--- src/rtl/gpio_mmio_pkg.sv ---
// Shared constants and types for the GPIO MMIO controller.
package gpio_mmio_pkg;

  // Word offsets within the 32-byte register window (byte address bits [4:0]).
  localparam logic [4:0] OFF_OUT       = 5'h00;
  localparam logic [4:0] OFF_SET       = 5'h04;
  localparam logic [4:0] OFF_CLR       = 5'h08;
  localparam logic [4:0] OFF_TGL       = 5'h0C;
  localparam logic [4:0] OFF_IN        = 5'h10;
  localparam logic [4:0] OFF_EDGE_EN   = 5'h14;
  localparam logic [4:0] OFF_EDGE_STAT = 5'h18;
  localparam logic [4:0] OFF_IRQ_EN    = 5'h1C;

  // Fall-enable bits live in the upper half of EDGE_EN.
  localparam int FALL_EN_LSB = 16;

  typedef enum logic {
    IDLE = 1'b0,
    RESP = 1'b1
  } bus_state_t;

endpackage

--- src/rtl/gpio_mmio_ctrl_debounce.sv ---
// Input conditioning: 2-flop synchronizer and per-bit debounce counter.
// A bit of 'stable' only follows the synchronized pin after it has differed
// from 'stable' for DEBOUNCE_CYCLES consecutive cycles. rise/fall pulse in the
// same cycle 'stable' is loaded, so edge status lands on the same edge as IN.
module gpio_debounce #(
  parameter int WIDTH           = 8,
  parameter int DEBOUNCE_CYCLES = 4
) (
  input  logic             clk,
  input  logic             rst,
  input  logic [WIDTH-1:0] pin,
  output logic [WIDTH-1:0] stable,
  output logic [WIDTH-1:0] rise,
  output logic [WIDTH-1:0] fall
);

  localparam int CW = (DEBOUNCE_CYCLES > 1) ? $clog2(DEBOUNCE_CYCLES) : 1;
  localparam logic [CW-1:0] CNT_TC = CW'(DEBOUNCE_CYCLES - 1);

  logic [WIDTH-1:0] sync_a;
  logic [WIDTH-1:0] sync_b;
  logic [WIDTH-1:0] take;
  logic [CW-1:0]    count [WIDTH];

  // Terminal-count detect: synchronized value has held long enough to accept.
  always_comb begin
    take = '0;
    for (int i = 0; i < WIDTH; i++) begin
      take[i] = (sync_b[i] != stable[i]) && (count[i] == CNT_TC);
    end
  end

  assign rise = take & sync_b;
  assign fall = take & ~sync_b;

  // Synchronizer, per-bit counters and the accepted stable value.
  always_ff @(posedge clk) begin
    if (rst) begin
      sync_a <= '0;
      sync_b <= '0;
      stable <= '0;
      for (int i = 0; i < WIDTH; i++) count[i] <= '0;
    end else begin
      sync_a <= pin;
      sync_b <= sync_a;
      for (int i = 0; i < WIDTH; i++) begin
        if (take[i]) begin
          stable[i] <= sync_b[i];
          count[i]  <= '0;
        end else if (sync_b[i] != stable[i]) begin
          count[i] <= count[i] + 1'b1;
        end else begin
          count[i] <= '0;
        end
      end
    end
  end

endmodule

--- src/rtl/gpio_mmio_ctrl.sv ---
// GPIO port on the core bus: output register with set/clear/toggle aliases,
// debounced input with edge status and a level interrupt.
//
// state | meaning
// IDLE  | waiting for bus_req; an access is captured on the edge it is seen
// RESP  | bus_ready high for one cycle, bus_rdata valid
module gpio_mmio_ctrl
  import gpio_mmio_pkg::*;
#(
  parameter int               WIDTH           = 8,
  parameter logic [31:0]      BASE_ADDR       = 32'h1000_0000,
  parameter int               DEBOUNCE_CYCLES = 4,
  parameter logic [WIDTH-1:0] OUT_RESET       = '0
) (
  input  logic             clk,
  input  logic             rst,
  input  logic             bus_req,
  input  logic             bus_we,
  input  logic [31:0]      bus_addr,
  input  logic [31:0]      bus_wdata,
  output logic [31:0]      bus_rdata,
  output logic             bus_ready,
  input  logic [WIDTH-1:0] gpio_port_in,
  output logic [WIDTH-1:0] gpio_port_out,
  output logic             irq
);

  bus_state_t       state;
  bus_state_t       state_next;
  logic             accept;
  logic             hit;
  logic             wr;
  logic [4:0]       off;
  logic [31:0]      rd_val;
  logic [31:0]      rdata_q;
  logic [WIDTH-1:0] out_q;
  logic [WIDTH-1:0] rise_en;
  logic [WIDTH-1:0] fall_en;
  logic [WIDTH-1:0] edge_stat;
  logic [WIDTH-1:0] w1c;
  logic             irq_en;
  logic [WIDTH-1:0] in_stable;
  logic [WIDTH-1:0] in_rise;
  logic [WIDTH-1:0] in_fall;
  logic             unused_bits;

  // Byte-lane bits and wdata bits above the field widths carry no meaning.
  assign unused_bits = ^{bus_addr[1:0], bus_wdata};

  gpio_debounce #(
    .WIDTH           (WIDTH),
    .DEBOUNCE_CYCLES (DEBOUNCE_CYCLES)
  ) u_debounce (
    .clk    (clk),
    .rst    (rst),
    .pin    (gpio_port_in),
    .stable (in_stable),
    .rise   (in_rise),
    .fall   (in_fall)
  );

  assign accept = (state == IDLE) && bus_req;
  assign hit    = (bus_addr[31:5] == BASE_ADDR[31:5]);
  assign off    = {bus_addr[4:2], 2'b00};
  assign wr     = accept && hit && bus_we;

  // State register for the bus handshake.
  always_ff @(posedge clk) begin
    if (rst) state <= IDLE;
    else     state <= state_next;
  end

  // Next-state: every accepted access gets exactly one RESP cycle.
  always_comb begin
    state_next = state;
    case (state)
      IDLE:    if (bus_req) state_next = RESP;
      RESP:    state_next = IDLE;
      default: state_next = IDLE;
    endcase
  end

  // Read mux; misses, writes and write-only aliases return zero.
  always_comb begin
    rd_val = '0;
    if (hit && !bus_we) begin
      case (off)
        OFF_OUT:       rd_val = 32'(out_q);
        OFF_IN:        rd_val = 32'(in_stable);
        OFF_EDGE_EN:   rd_val = 32'(rise_en) | (32'(fall_en) << FALL_EN_LSB);
        OFF_EDGE_STAT: rd_val = 32'(edge_stat);
        OFF_IRQ_EN:    rd_val = {31'd0, irq_en};
        default:       rd_val = '0;
      endcase
    end
  end

  // Write-one-to-clear mask for EDGE_STAT.
  always_comb begin
    w1c = '0;
    if (wr && (off == OFF_EDGE_STAT)) w1c = bus_wdata[WIDTH-1:0];
  end

  // Register file, edge status (new events beat W1C), interrupt and read data.
  always_ff @(posedge clk) begin
    if (rst) begin
      out_q     <= OUT_RESET;
      rise_en   <= '0;
      fall_en   <= '0;
      edge_stat <= '0;
      irq_en    <= 1'b0;
      irq       <= 1'b0;
      rdata_q   <= '0;
    end else begin
      if (wr) begin
        case (off)
          OFF_OUT:     out_q   <= bus_wdata[WIDTH-1:0];
          OFF_SET:     out_q   <= out_q | bus_wdata[WIDTH-1:0];
          OFF_CLR:     out_q   <= out_q & ~bus_wdata[WIDTH-1:0];
          OFF_TGL:     out_q   <= out_q ^ bus_wdata[WIDTH-1:0];
          OFF_EDGE_EN: begin
            rise_en <= bus_wdata[WIDTH-1:0];
            fall_en <= bus_wdata[FALL_EN_LSB+WIDTH-1:FALL_EN_LSB];
          end
          OFF_IRQ_EN:  irq_en  <= bus_wdata[0];
          default:     ;
        endcase
      end
      edge_stat <= (edge_stat & ~w1c) | (in_rise & rise_en) | (in_fall & fall_en);
      irq       <= irq_en & (|edge_stat);
      rdata_q   <= accept ? rd_val : '0;
    end
  end

  assign bus_ready     = (state == RESP);
  assign bus_rdata     = rdata_q;
  assign gpio_port_out = out_q;

endmodule

--- config.mk ---
export PLATFORM = ihp-sg13g2
export DESIGN_NAME = gpio_mmio_ctrl
export DESIGN_NICKNAME = d
export VERILOG_FILES = /design/src/rtl/gpio_mmio_pkg.sv /design/src/rtl/gpio_mmio_ctrl_debounce.sv /design/src/rtl/gpio_mmio_ctrl.sv
export SDC_FILE = /design/constraint.sdc
export NUM_CORES = 1
export LEC_CHECK = 0
export BUFFER_PORTS_ARGS = -buffer_cell sg13g2_buf_2
export CORE_UTILIZATION = 40
export CTS_CLUSTER_SIZE = 5
export DETAILED_ROUTE_END_ITERATION = 10
export PLACE_DENSITY = 0.61
export SLEW_MARGIN = 10
export SYNTH_ARGS = -nofsm -noshare
export SYNTH_HDL_FRONTEND = slang
export SYNTH_HIERARCHICAL = 1
export SYNTH_SLANG_ARGS = --single-unit
--- constraint.sdc ---
create_clock -name clk -period 2.7 [get_ports clk]
set_input_delay 0.27 -clock clk [delete_from_list [all_inputs] [get_ports clk]]
set_output_delay 0.27 -clock clk [all_outputs]
set_load 0.05 [all_outputs]
-- Yosys cells after proc, flatten, opt, wreduce, memory -nomap -nowiden
Memories as Yosys holds them, arrays and structs flattened.
Index checks and enable logic that the tools add are counted.
- div/mod/pow operators: 0
- multiplexer cells: 119
- multipliers: 0
- magnitude comparators: 0
- reduce and logical (&&, ||, !) cells: 21
- shift operators: 0
- bitwise gates (word level): 42
- eq/ne operators: 24
- $add $sub $neg: 8
- operators with widths (kind ; number):
    24-bit case mux with 5 select lines ; 1
    1-bit two-way mux ; 91
    8-bit bitwise AND ; 6
    2-bit two-way mux ; 24
    8-bit case mux with 4 select lines ; 1
    27-bit by 24-bit equality test with 1-bit output, second input constant ; 1
    8-bit NOT ; 3
    1-bit OR ; 24
    8-bit by 24-bit OR with 24-bit output ; 1
    8-bit OR ; 3
    2-bit by 1-bit adder with 2-bit output, second input constant ; 8
    2-bit equality test, second input constant ; 8
    1-bit logical AND ; 13
    3-bit equality test, second input constant ; 4
    8-bit two-way mux ; 1
    1-bit inequality test ; 8
    8-bit OR reduction ; 1
    8-bit bitwise XOR ; 1
    3-bit by 2-bit equality test with 1-bit output, second input constant ; 2
    2-bit AND reduction ; 3
    5-bit zero test ; 1
    4-bit nonzero test ; 1
    3-bit by 1-bit equality test with 1-bit output, second input constant ; 1
    1-bit NOT ; 3
    4 further kinds ; 4
- memory bits (read-only): 0
- logic and storage cells: 233
- input bits: 76
- register bits: 91
- memories kept: 1
- RAM bits: 16
- output and inout port bits: 42
- bits in latches: 0
- memory list (memory ; depth ; width ; read ports ; clocked after Yosys merged registers in ; wr ports ; line ; RTL):
    u_debounce.count ; 8 ; 2 ; 8 ; 0 ; 8 ; gpio_mmio_ctrl_debounce.sv:23 ; logic [CW-1:0] count [WIDTH];

-- Depth between registers and ports, before layout
Gate-level depths: netlist (run 1).
- word-level depth: 10
- mapped depth: 7
- gate-level depth less buffers: 5

-- Cells and area by module
The synthesis (run 1) kept the hierarchy.
- by module, submodules not included (module ; instances ; cells an instance ; sequential area each (um^2) ; area an instance (um^2)):
    gpio_mmio_ctrl ; 1 ; 299 ; 2498.4 ; 5061.4
    gpio_debounce ; 1 ; 156 ; 1959.6 ; 3148.0

-- Least setup slack after synthesis (run 1)
OpenSTA, ideal clock, no wires.
- kind: input-to-reg
- from: input bus_addr[19]
- to: register rise_en[3]
- arrival: 1.209 ns
- required time: 2.570 ns
- path slack: 1.361 ns
- buffers on the path: 2
- library setup time: 0.130 ns
- stages on the path: 7
- cells stage by stage: nor4_2 nand4_1 buf_4 nor4_2 buf_8 nand2b_1 a21oi_2
- cells in the longest elaborated chain, start to end: 4
- RTL lines (item ; line ; RTL):
    from (decl) ; gpio_mmio_ctrl.sv:19 ; input logic [31:0] bus_addr,
    27-bit by 24-bit equality test with 1-bit output ; gpio_mmio_ctrl.sv:63 ; assign hit = (bus_addr[31:5] == BASE_ADDR[31:5]);
    1-bit logical AND (2 in a row) ; gpio_mmio_ctrl.sv:65 ; assign wr = accept && hit && bus_we;
    2-bit AND reduction (no line) ; -- ;
    to (signal assigned) ; gpio_mmio_ctrl.sv:122 ; rise_en <= bus_wdata[WIDTH-1:0];
    to (decl) ; gpio_mmio_ctrl.sv:37 ; logic [WIDTH-1:0] rise_en;
No other way between the ends.
A chain may end at the register's enable or synchronous reset.

-- Worst setup path after layout (run 1)
- from: input bus_addr[19]
- to: register fall_en[6]
- cells in the longest elaborated chain, start to end: 4
- RTL lines (item ; line ; RTL):
    27-bit by 24-bit equality test with 1-bit output ; gpio_mmio_ctrl.sv:63 ;
    1-bit logical AND (2 in a row) ; gpio_mmio_ctrl.sv:65 ;
    2-bit AND reduction (no line) ; -- ;
    to (signal assigned) ; gpio_mmio_ctrl.sv:123 ; fall_en <= bus_wdata[FALL_EN_LSB+WIDTH-1:FALL_EN_LSB];
    to (decl) ; gpio_mmio_ctrl.sv:38 ; logic [WIDTH-1:0] fall_en;
No other way between the ends.

==> impl_metrics.env, run 1 <==
export IMPL_status="finished, violations left"
export IMPL_violations="fanout limit"
export IMPL_slew_headroom=0.822
export IMPL_critPathRequiredTime_ns=2.87
export IMPL_fp_coreArea_sq_um=19900
export IMPL_synth_distinct_cells=33
export IMPL_clock_power_share=0.397
export IMPL_finalCritPeriodShare=0.593
export IMPL_p_int_mw=2.78
export IMPL_r2r_slack_ns=1.26
export IMPL_ys_flop_type="dfrbpq_1"
export IMPL_drive_above_1_share=0.238
export IMPL_rows=37
export IMPL_start_kind="input port"
export IMPL_die_area_sq_um=31800
export IMPL_whs_endpoint="u_debounce/sync_a[7]"
export IMPL_cp_arrival_ns=1.77
export IMPL_clock_path_buffers=2
export IMPL_tightest_slew_ns=0.447
export IMPL_grt_ovfl_total=0
export IMPL_port_buffers=83
export IMPL_powerDensity_nw_per_um2=319
export IMPL_ctsHtreeMaxLevel=4
export IMPL_synth_top_area_cell="dfrbpq_1"
export IMPL_yosys_register_bits=91
export IMPL_routed_wl_microns=14800
export IMPL_n_antenna_cell=0
export IMPL_gp_congestion=0.484
export IMPL_final_antenna_net_count=0
export IMPL_grt_pass1_wl_microns=23300
export IMPL_hold_depth=2
export IMPL_crit_type="input port to register"
export IMPL_drtIter0Drc=128
export IMPL_dr_pass1_iters=4
export IMPL_clk_pin_slew_ns=0.03
export IMPL_final_hold_violation_count=0
export IMPL_p_total_mw=3.28
export IMPL_hold_buffers=0
export IMPL_grtUsageTotal=0.0655
export IMPL_whs_ns=0.121
export IMPL_pwr_share_seq=0.563
export IMPL_io_pins=118
export IMPL_finalNetCount=728
export IMPL_cts_root_buffer="buf_8"
export IMPL_p_comb_frac=0.041
export IMPL_min_period_ns=1.60
export IMPL_viasPerCell=5.16
export IMPL_fin_cells=655
export IMPL_grt_max_degree=17
export IMPL_p_switching_uw=500
export IMPL_area_delta_synth_final_pct=25.4
export IMPL_synth_top_area_share=0.543
export IMPL_die_w_microns=178
export IMPL_grt_pass1_vias=3543
export IMPL_nWellTaps=0
export IMPL_worstPathMaxFanout=8
export IMPL_cts_tree="done"
export IMPL_netlist_top_cells_area="dfrbpq_1 54%, a21oi_2 4.2%, nor2b_1 4.0%"
export IMPL_start_util=0.412
export IMPL_post_synth_top_count_cell="dfrbpq_1"
export IMPL_drv_fanout=1
export IMPL_antenna_found_initial=0
export IMPL_hpwlAfterDp_microns=11900
export IMPL_clock_sinks=91
export IMPL_num_vias=3381
export IMPL_clk_latency_ns=0.30
export IMPL_r2r_cells=6
export IMPL_fin_setup_tns_ns=0
export IMPL_dp_cells=633
export IMPL_leakagePower_nw=656
export IMPL_vdd_drop_max_mv=3.23
export IMPL_reg2reg_from="bus_ready"
export IMPL_switching_share=0.152
export IMPL_rsz0062_at_grt="no"
export IMPL_hold_path_class="input port to register"
export IMPL_synthTopCellsByCount="91 x dfrbpq_1, 36 x nor2b_1, 35 x nand2_1, 35 x nor2_1, 27 x nand2b_1"
export IMPL_seq_area_frac_synth=0.543
export IMPL_cts_made_buffers=17
export IMPL_fmax_ghz=0.625
export IMPL_syn_inst=455
export IMPL_final_util=0.516
export IMPL_drc=0
export IMPL_drv_cap=0
export IMPL_worstHoldStart="gpio_port_in[7]"
export IMPL_setup_violations_final=0
export IMPL_clock_skew_ns=0.00863
export IMPL_synthesis_area_sq_um=8210
export IMPL_cts_repair_resized=0
export IMPL_reg2reg_to="fall_en[6]"
export IMPL_worst_setup_path_end_kind="register"
export IMPL_syn_avg_cell_area_sq_um=18.0
export IMPL_fp_dieH_microns=178
export IMPL_ys_warn_count=4
export IMPL_drt_wirelength_per_cell_microns=22.6
export IMPL_postCtsSetupRepairBufs=0
export IMPL_finalMaxSlewViolations=0
[layout by cell type (no fill, tap or decap), drive strengths merged, types with 12 or more instances in the layout]
cell    count
nand2b     35
mux2       13
nor2b      36
buf       124
a21oi      43
o21ai      19
dfrbpq     91
inv        12
nand3      14
nor2       35
nand2      52
a22oi      21
tiehi      91
and2       19
tielo      16
[per-layer routing]
| layer | up-vias | routed length, microns | global-route usage |
|---|---|---|---|
| Metal2 | 1446 | 7740 | 0.159 |
| Metal3 | 31 | 6940 | 0.108 |
| Metal1 | 1898 | - | - |
| Metal4 | 6 | 108 | 0 |
| Metal5 | - | 8 | 0 |
[cell families (layout without fill, tap and decap cells)]
logic type | Yosys count | in the layout | synth area share
buf+inv | 40 | 136 | 0.0502
mux | 13 | 13 | 0.0287
other cells | 3 | 107 | 0.00265
xor+xnor | 8 | 8 | 0.0141
compound gates | 88 | 88 | 0.121
flops | 91 | 91 | 0.543
simple gates | 212 | 212 | 0.240
[cell type report]
| class | instances | area, sq um |
|---|---|---|
| Tie cell | 107 | 777 |
| Clock buffer | 17 | 749 |
| Inverter | 7 | 38.1 |
| Timing Repair Buffer | 107 | 927 |
| Clock inverter | 5 | 27.2 |
| Multi-Input combinational cell | 321 | 3320 |
| Sequential cell | 91 | 4460 |
| Fill cell | 1134 | 9640 |
[how the worst max path moves through the flow]
| stage | from | to | slack [ns] | depth (start not counted) |
|---|---|---|---|---|
| 2_1_floorplan | bus_addr[19] | rise_en[3] | 1.36 | 7 |
| 4_1_cts | bus_addr[19] | fall_en[6] | 1.10 | 7 |
| 3_3_place_gp | bus_addr[30] | fall_en[5] | 0.83 | 7 |
| 3_5_place_dp | bus_addr[19] | fall_en[6] | 0.78 | 7 |
| 6_report | bus_addr[19] | fall_en[6] | 1.10 | 7 |
| 5_1_grt | bus_addr[19] | fall_en[5] | 0.97 | 7 |
[flip-flops by register name, summed over array words and instances (netlist names), 8 cells and up]
signal and cells:
rise_en 8, u_debounce/stable 8, gpio_port_out 8, fall_en 8
u_debounce/sync_a 8, u_debounce/count 16, edge_stat 8, u_debounce/sync_b 8
bus_rdata 16
[worst max-delay path, cell delays in order]
cell	delay, ns
buf_2	0.06
nor4_2	0.14
nand4_1	0.37
nor4_2	0.44
buf_1	0.29
nand2b_1	0.13
a21oi_2	0.06
[stage by stage]
stage | cell area, sq um | worst slack, ns
after CTS | 10300 | 1.10
after global routing | 10300 | 0.974
after global placement | 9520 | 0.826
final | 10300 | 1.10
after detailed placement | 9520 | 0.782
after floorplan | 8960 | 1.36
[power by group through the flow]
stage / registers [mW] / clock network, mW / logic (mW)
after floorplan: 1.86 / 0 / 0.0904
after global placement: 1.86 / 0 / 0.127
after detailed placement: 1.86 / 0 / 0.129
after CTS: 1.85 / 1.33 / 0.130
after global routing: 1.85 / 1.39 / 0.147
final: 1.85 / 1.30 / 0.133
Power figures use the tool's default switching activity.
==> run 2: changes to the inputs <==
==> constraint.sdc (replaced) <==
create_clock -name clk -period 1.6 [get_ports clk]
set_input_delay 0.16 -clock clk [delete_from_list [all_inputs] [get_ports clk]]
set_output_delay 0.16 -clock clk [all_outputs]
set_load 0.05 [all_outputs]
==> run 2 against run 1 <==
Against the previous run: the run still ends with fanout limit unresolved; combinational power increased by 77%; via count increased by 3.5%; clock power increased by 69%; design area increased by 1.8%; non-clock buffer count increased by 14; clock-buffer cell count unchanged; highest routed layer is now Metal4; sequential power increased by 69%; core utilization increased by 0.92 points; critical path type unchanged; final cell count increased by 2.1%; critical path depth increased by 2; global-route usage decreased by 0.094 points; register-to-register slack got worse by 0.92 ns.
==> impl_metrics.env, run 2 (synthesis gave the netlist of run 1 again) <==
export IMPL_status="finished, violations left"
export IMPL_violations="fanout limit"
export IMPL_cts_tree="done"
export IMPL_critPathRequiredTime_ns=1.77
export IMPL_clk_pin_slew_ns=0.03
export IMPL_slew_headroom=0.884
export IMPL_antenna_found_initial=0
export IMPL_finalMaxSlewViolations=0
export IMPL_drt_wirelength_per_cell_microns=22.1
export IMPL_clock_skew_ns=0.00757
export IMPL_fin_cells=669
export IMPL_gp_congestion=0.485
export IMPL_worst_setup_path_end_kind="register"
export IMPL_grtUsageTotal=0.0646
export IMPL_cts_repair_resized=0
export IMPL_fp_coreArea_sq_um=19900
export IMPL_fin_setup_tns_ns=0
export IMPL_dp_cells=640
export IMPL_grt_max_degree=17
export IMPL_final_hold_violation_count=0
export IMPL_regArea_sq_um=4460
export IMPL_rsz0062_at_grt="no"
export IMPL_rows=37
export IMPL_fp_dieH_microns=178
export IMPL_ctsHtreeMaxLevel=4
export IMPL_dr_pass1_iters=4
export IMPL_grt_ovfl_total=0
export IMPL_min_period_ns=1.26
export IMPL_final_antenna_net_count=0
export IMPL_hold_path_class="input port to register"
export IMPL_grt_pass1_wl_microns=23000
export IMPL_drv_cap=0
export IMPL_start_util=0.412
export IMPL_leakagePower_nw=648
export IMPL_grt_pass1_vias=3665
export IMPL_wl_metal2_microns=7510
export IMPL_final_cell_mix="91 x dfrbpq_1, 91 x tiehi, 84 x buf_2, 36 x nor2b_1"
export IMPL_drive_above_1_share=0.236
export IMPL_dr_wl_metal4_microns=194
export IMPL_drc=0
export IMPL_area_delta_synth_final_pct=27.6
export IMPL_nWellTaps=0
export IMPL_routed_wl_microns=14800
export IMPL_cts_root_buffer="buf_8"
export IMPL_crit_type="input port to register"
export IMPL_worstPathMaxFanout=8
export IMPL_nFillCells=1124
export IMPL_r2r_slack_ns=0.34
export IMPL_wl_metal3_microns=7070
export IMPL_io_pins=118
export IMPL_drv_fanout=1
export IMPL_die_w_microns=178
export IMPL_drtIter0Drc=127
export IMPL_clock_sinks=91
export IMPL_powerDensity_nw_per_um2=530
export IMPL_finalNetCount=742
export IMPL_tightest_slew_ns=0.292
export IMPL_viasPerCell=5.23
export IMPL_finalCritPeriodShare=0.788
export IMPL_clock_path_buffers=2
export IMPL_fmax_ghz=0.793
export IMPL_p_total_mw=5.55
export IMPL_multiInputGateArea_sq_um=3320
export IMPL_cp_arrival_ns=1.43
export IMPL_num_vias=3501
export IMPL_clk_latency_ns=0.30
export IMPL_n_antenna_cell=0
export IMPL_die_area_sq_um=31800
export IMPL_setup_violations_final=0
export IMPL_port_buffers=83
export IMPL_hpwlAfterDp_microns=12000
export IMPL_vdd_drop_max_mv=4.57
export IMPL_start_kind="input port"
export IMPL_cts_made_buffers=17
-- run 2: cell count changes in the layout (fill, tap and decap cells not counted), sizes merged --
cell         delta
buf             +7
dlygate4sd3     +7
-- run 2: cell type report --
class | count | area share
tie cells | 107 | 0.0741
multi-input cells | 321 | 0.317
clock buffers | 17 | 0.0715
clock inverters | 5 | 0.00260
repair buffers | 121 | 0.106
inverters | 7 | 0.00364
flip-flops and latches | 91 | 0.425
-- run 2: worst paths after layout --
check                             from                    to  depth (start not counted)
setup / recovery          bus_addr[30]            rise_en[0]                          9
hold / removal         gpio_port_in[5]  u_debounce/sync_a[5]                          2
setup reg to reg             bus_ready         bus_rdata[23]                          5
hold reg to reg   u_debounce/sync_a[1]  u_debounce/sync_b[1]                          1
-- run 2: repair_timing --
action                                 in CTS  in global routing
setup buffers                               0                  0
endpoints found under the hold margin       1                  6
hold buffers                                1                  6
-- run 2: per-layer routing --
metal   up-vias  track usage  part of all wire
Metal5        -            0                 0
Metal4        0            0             0.013
Metal3       49        0.110              0.48
Metal2     1522        0.153              0.51
Metal1     1930            -                 -
-- run 2: report_power, final --
part	switching (mW)	internal [mW]
clock	0.694	1.50
combinational	0.147	0.0881
sequential	0.00938	3.11
-- run 2: worst max-delay path, stage by stage --
cell      delay, ns
buf_2          0.06
nor4_2         0.14
nand4_1        0.27
buf_1          0.17
nor4_2         0.20
buf_8          0.14
buf_1          0.12
nand2b_1       0.10
a21oi_2        0.06
-- run 2: metrics by stage --
step	setup slack, ns	cell area [sq um]	hold WS, ns	util
global placement	0.0840	9590	0.248	0.481
floorplan	0.362	8960	0.245	-
finish	0.339	10500	0.0171	0.526
detailed placement	0.0577	9590	0.249	0.481
CTS	0.347	10400	0.000590	0.521
global route	0.253	10500	0.000186	0.526
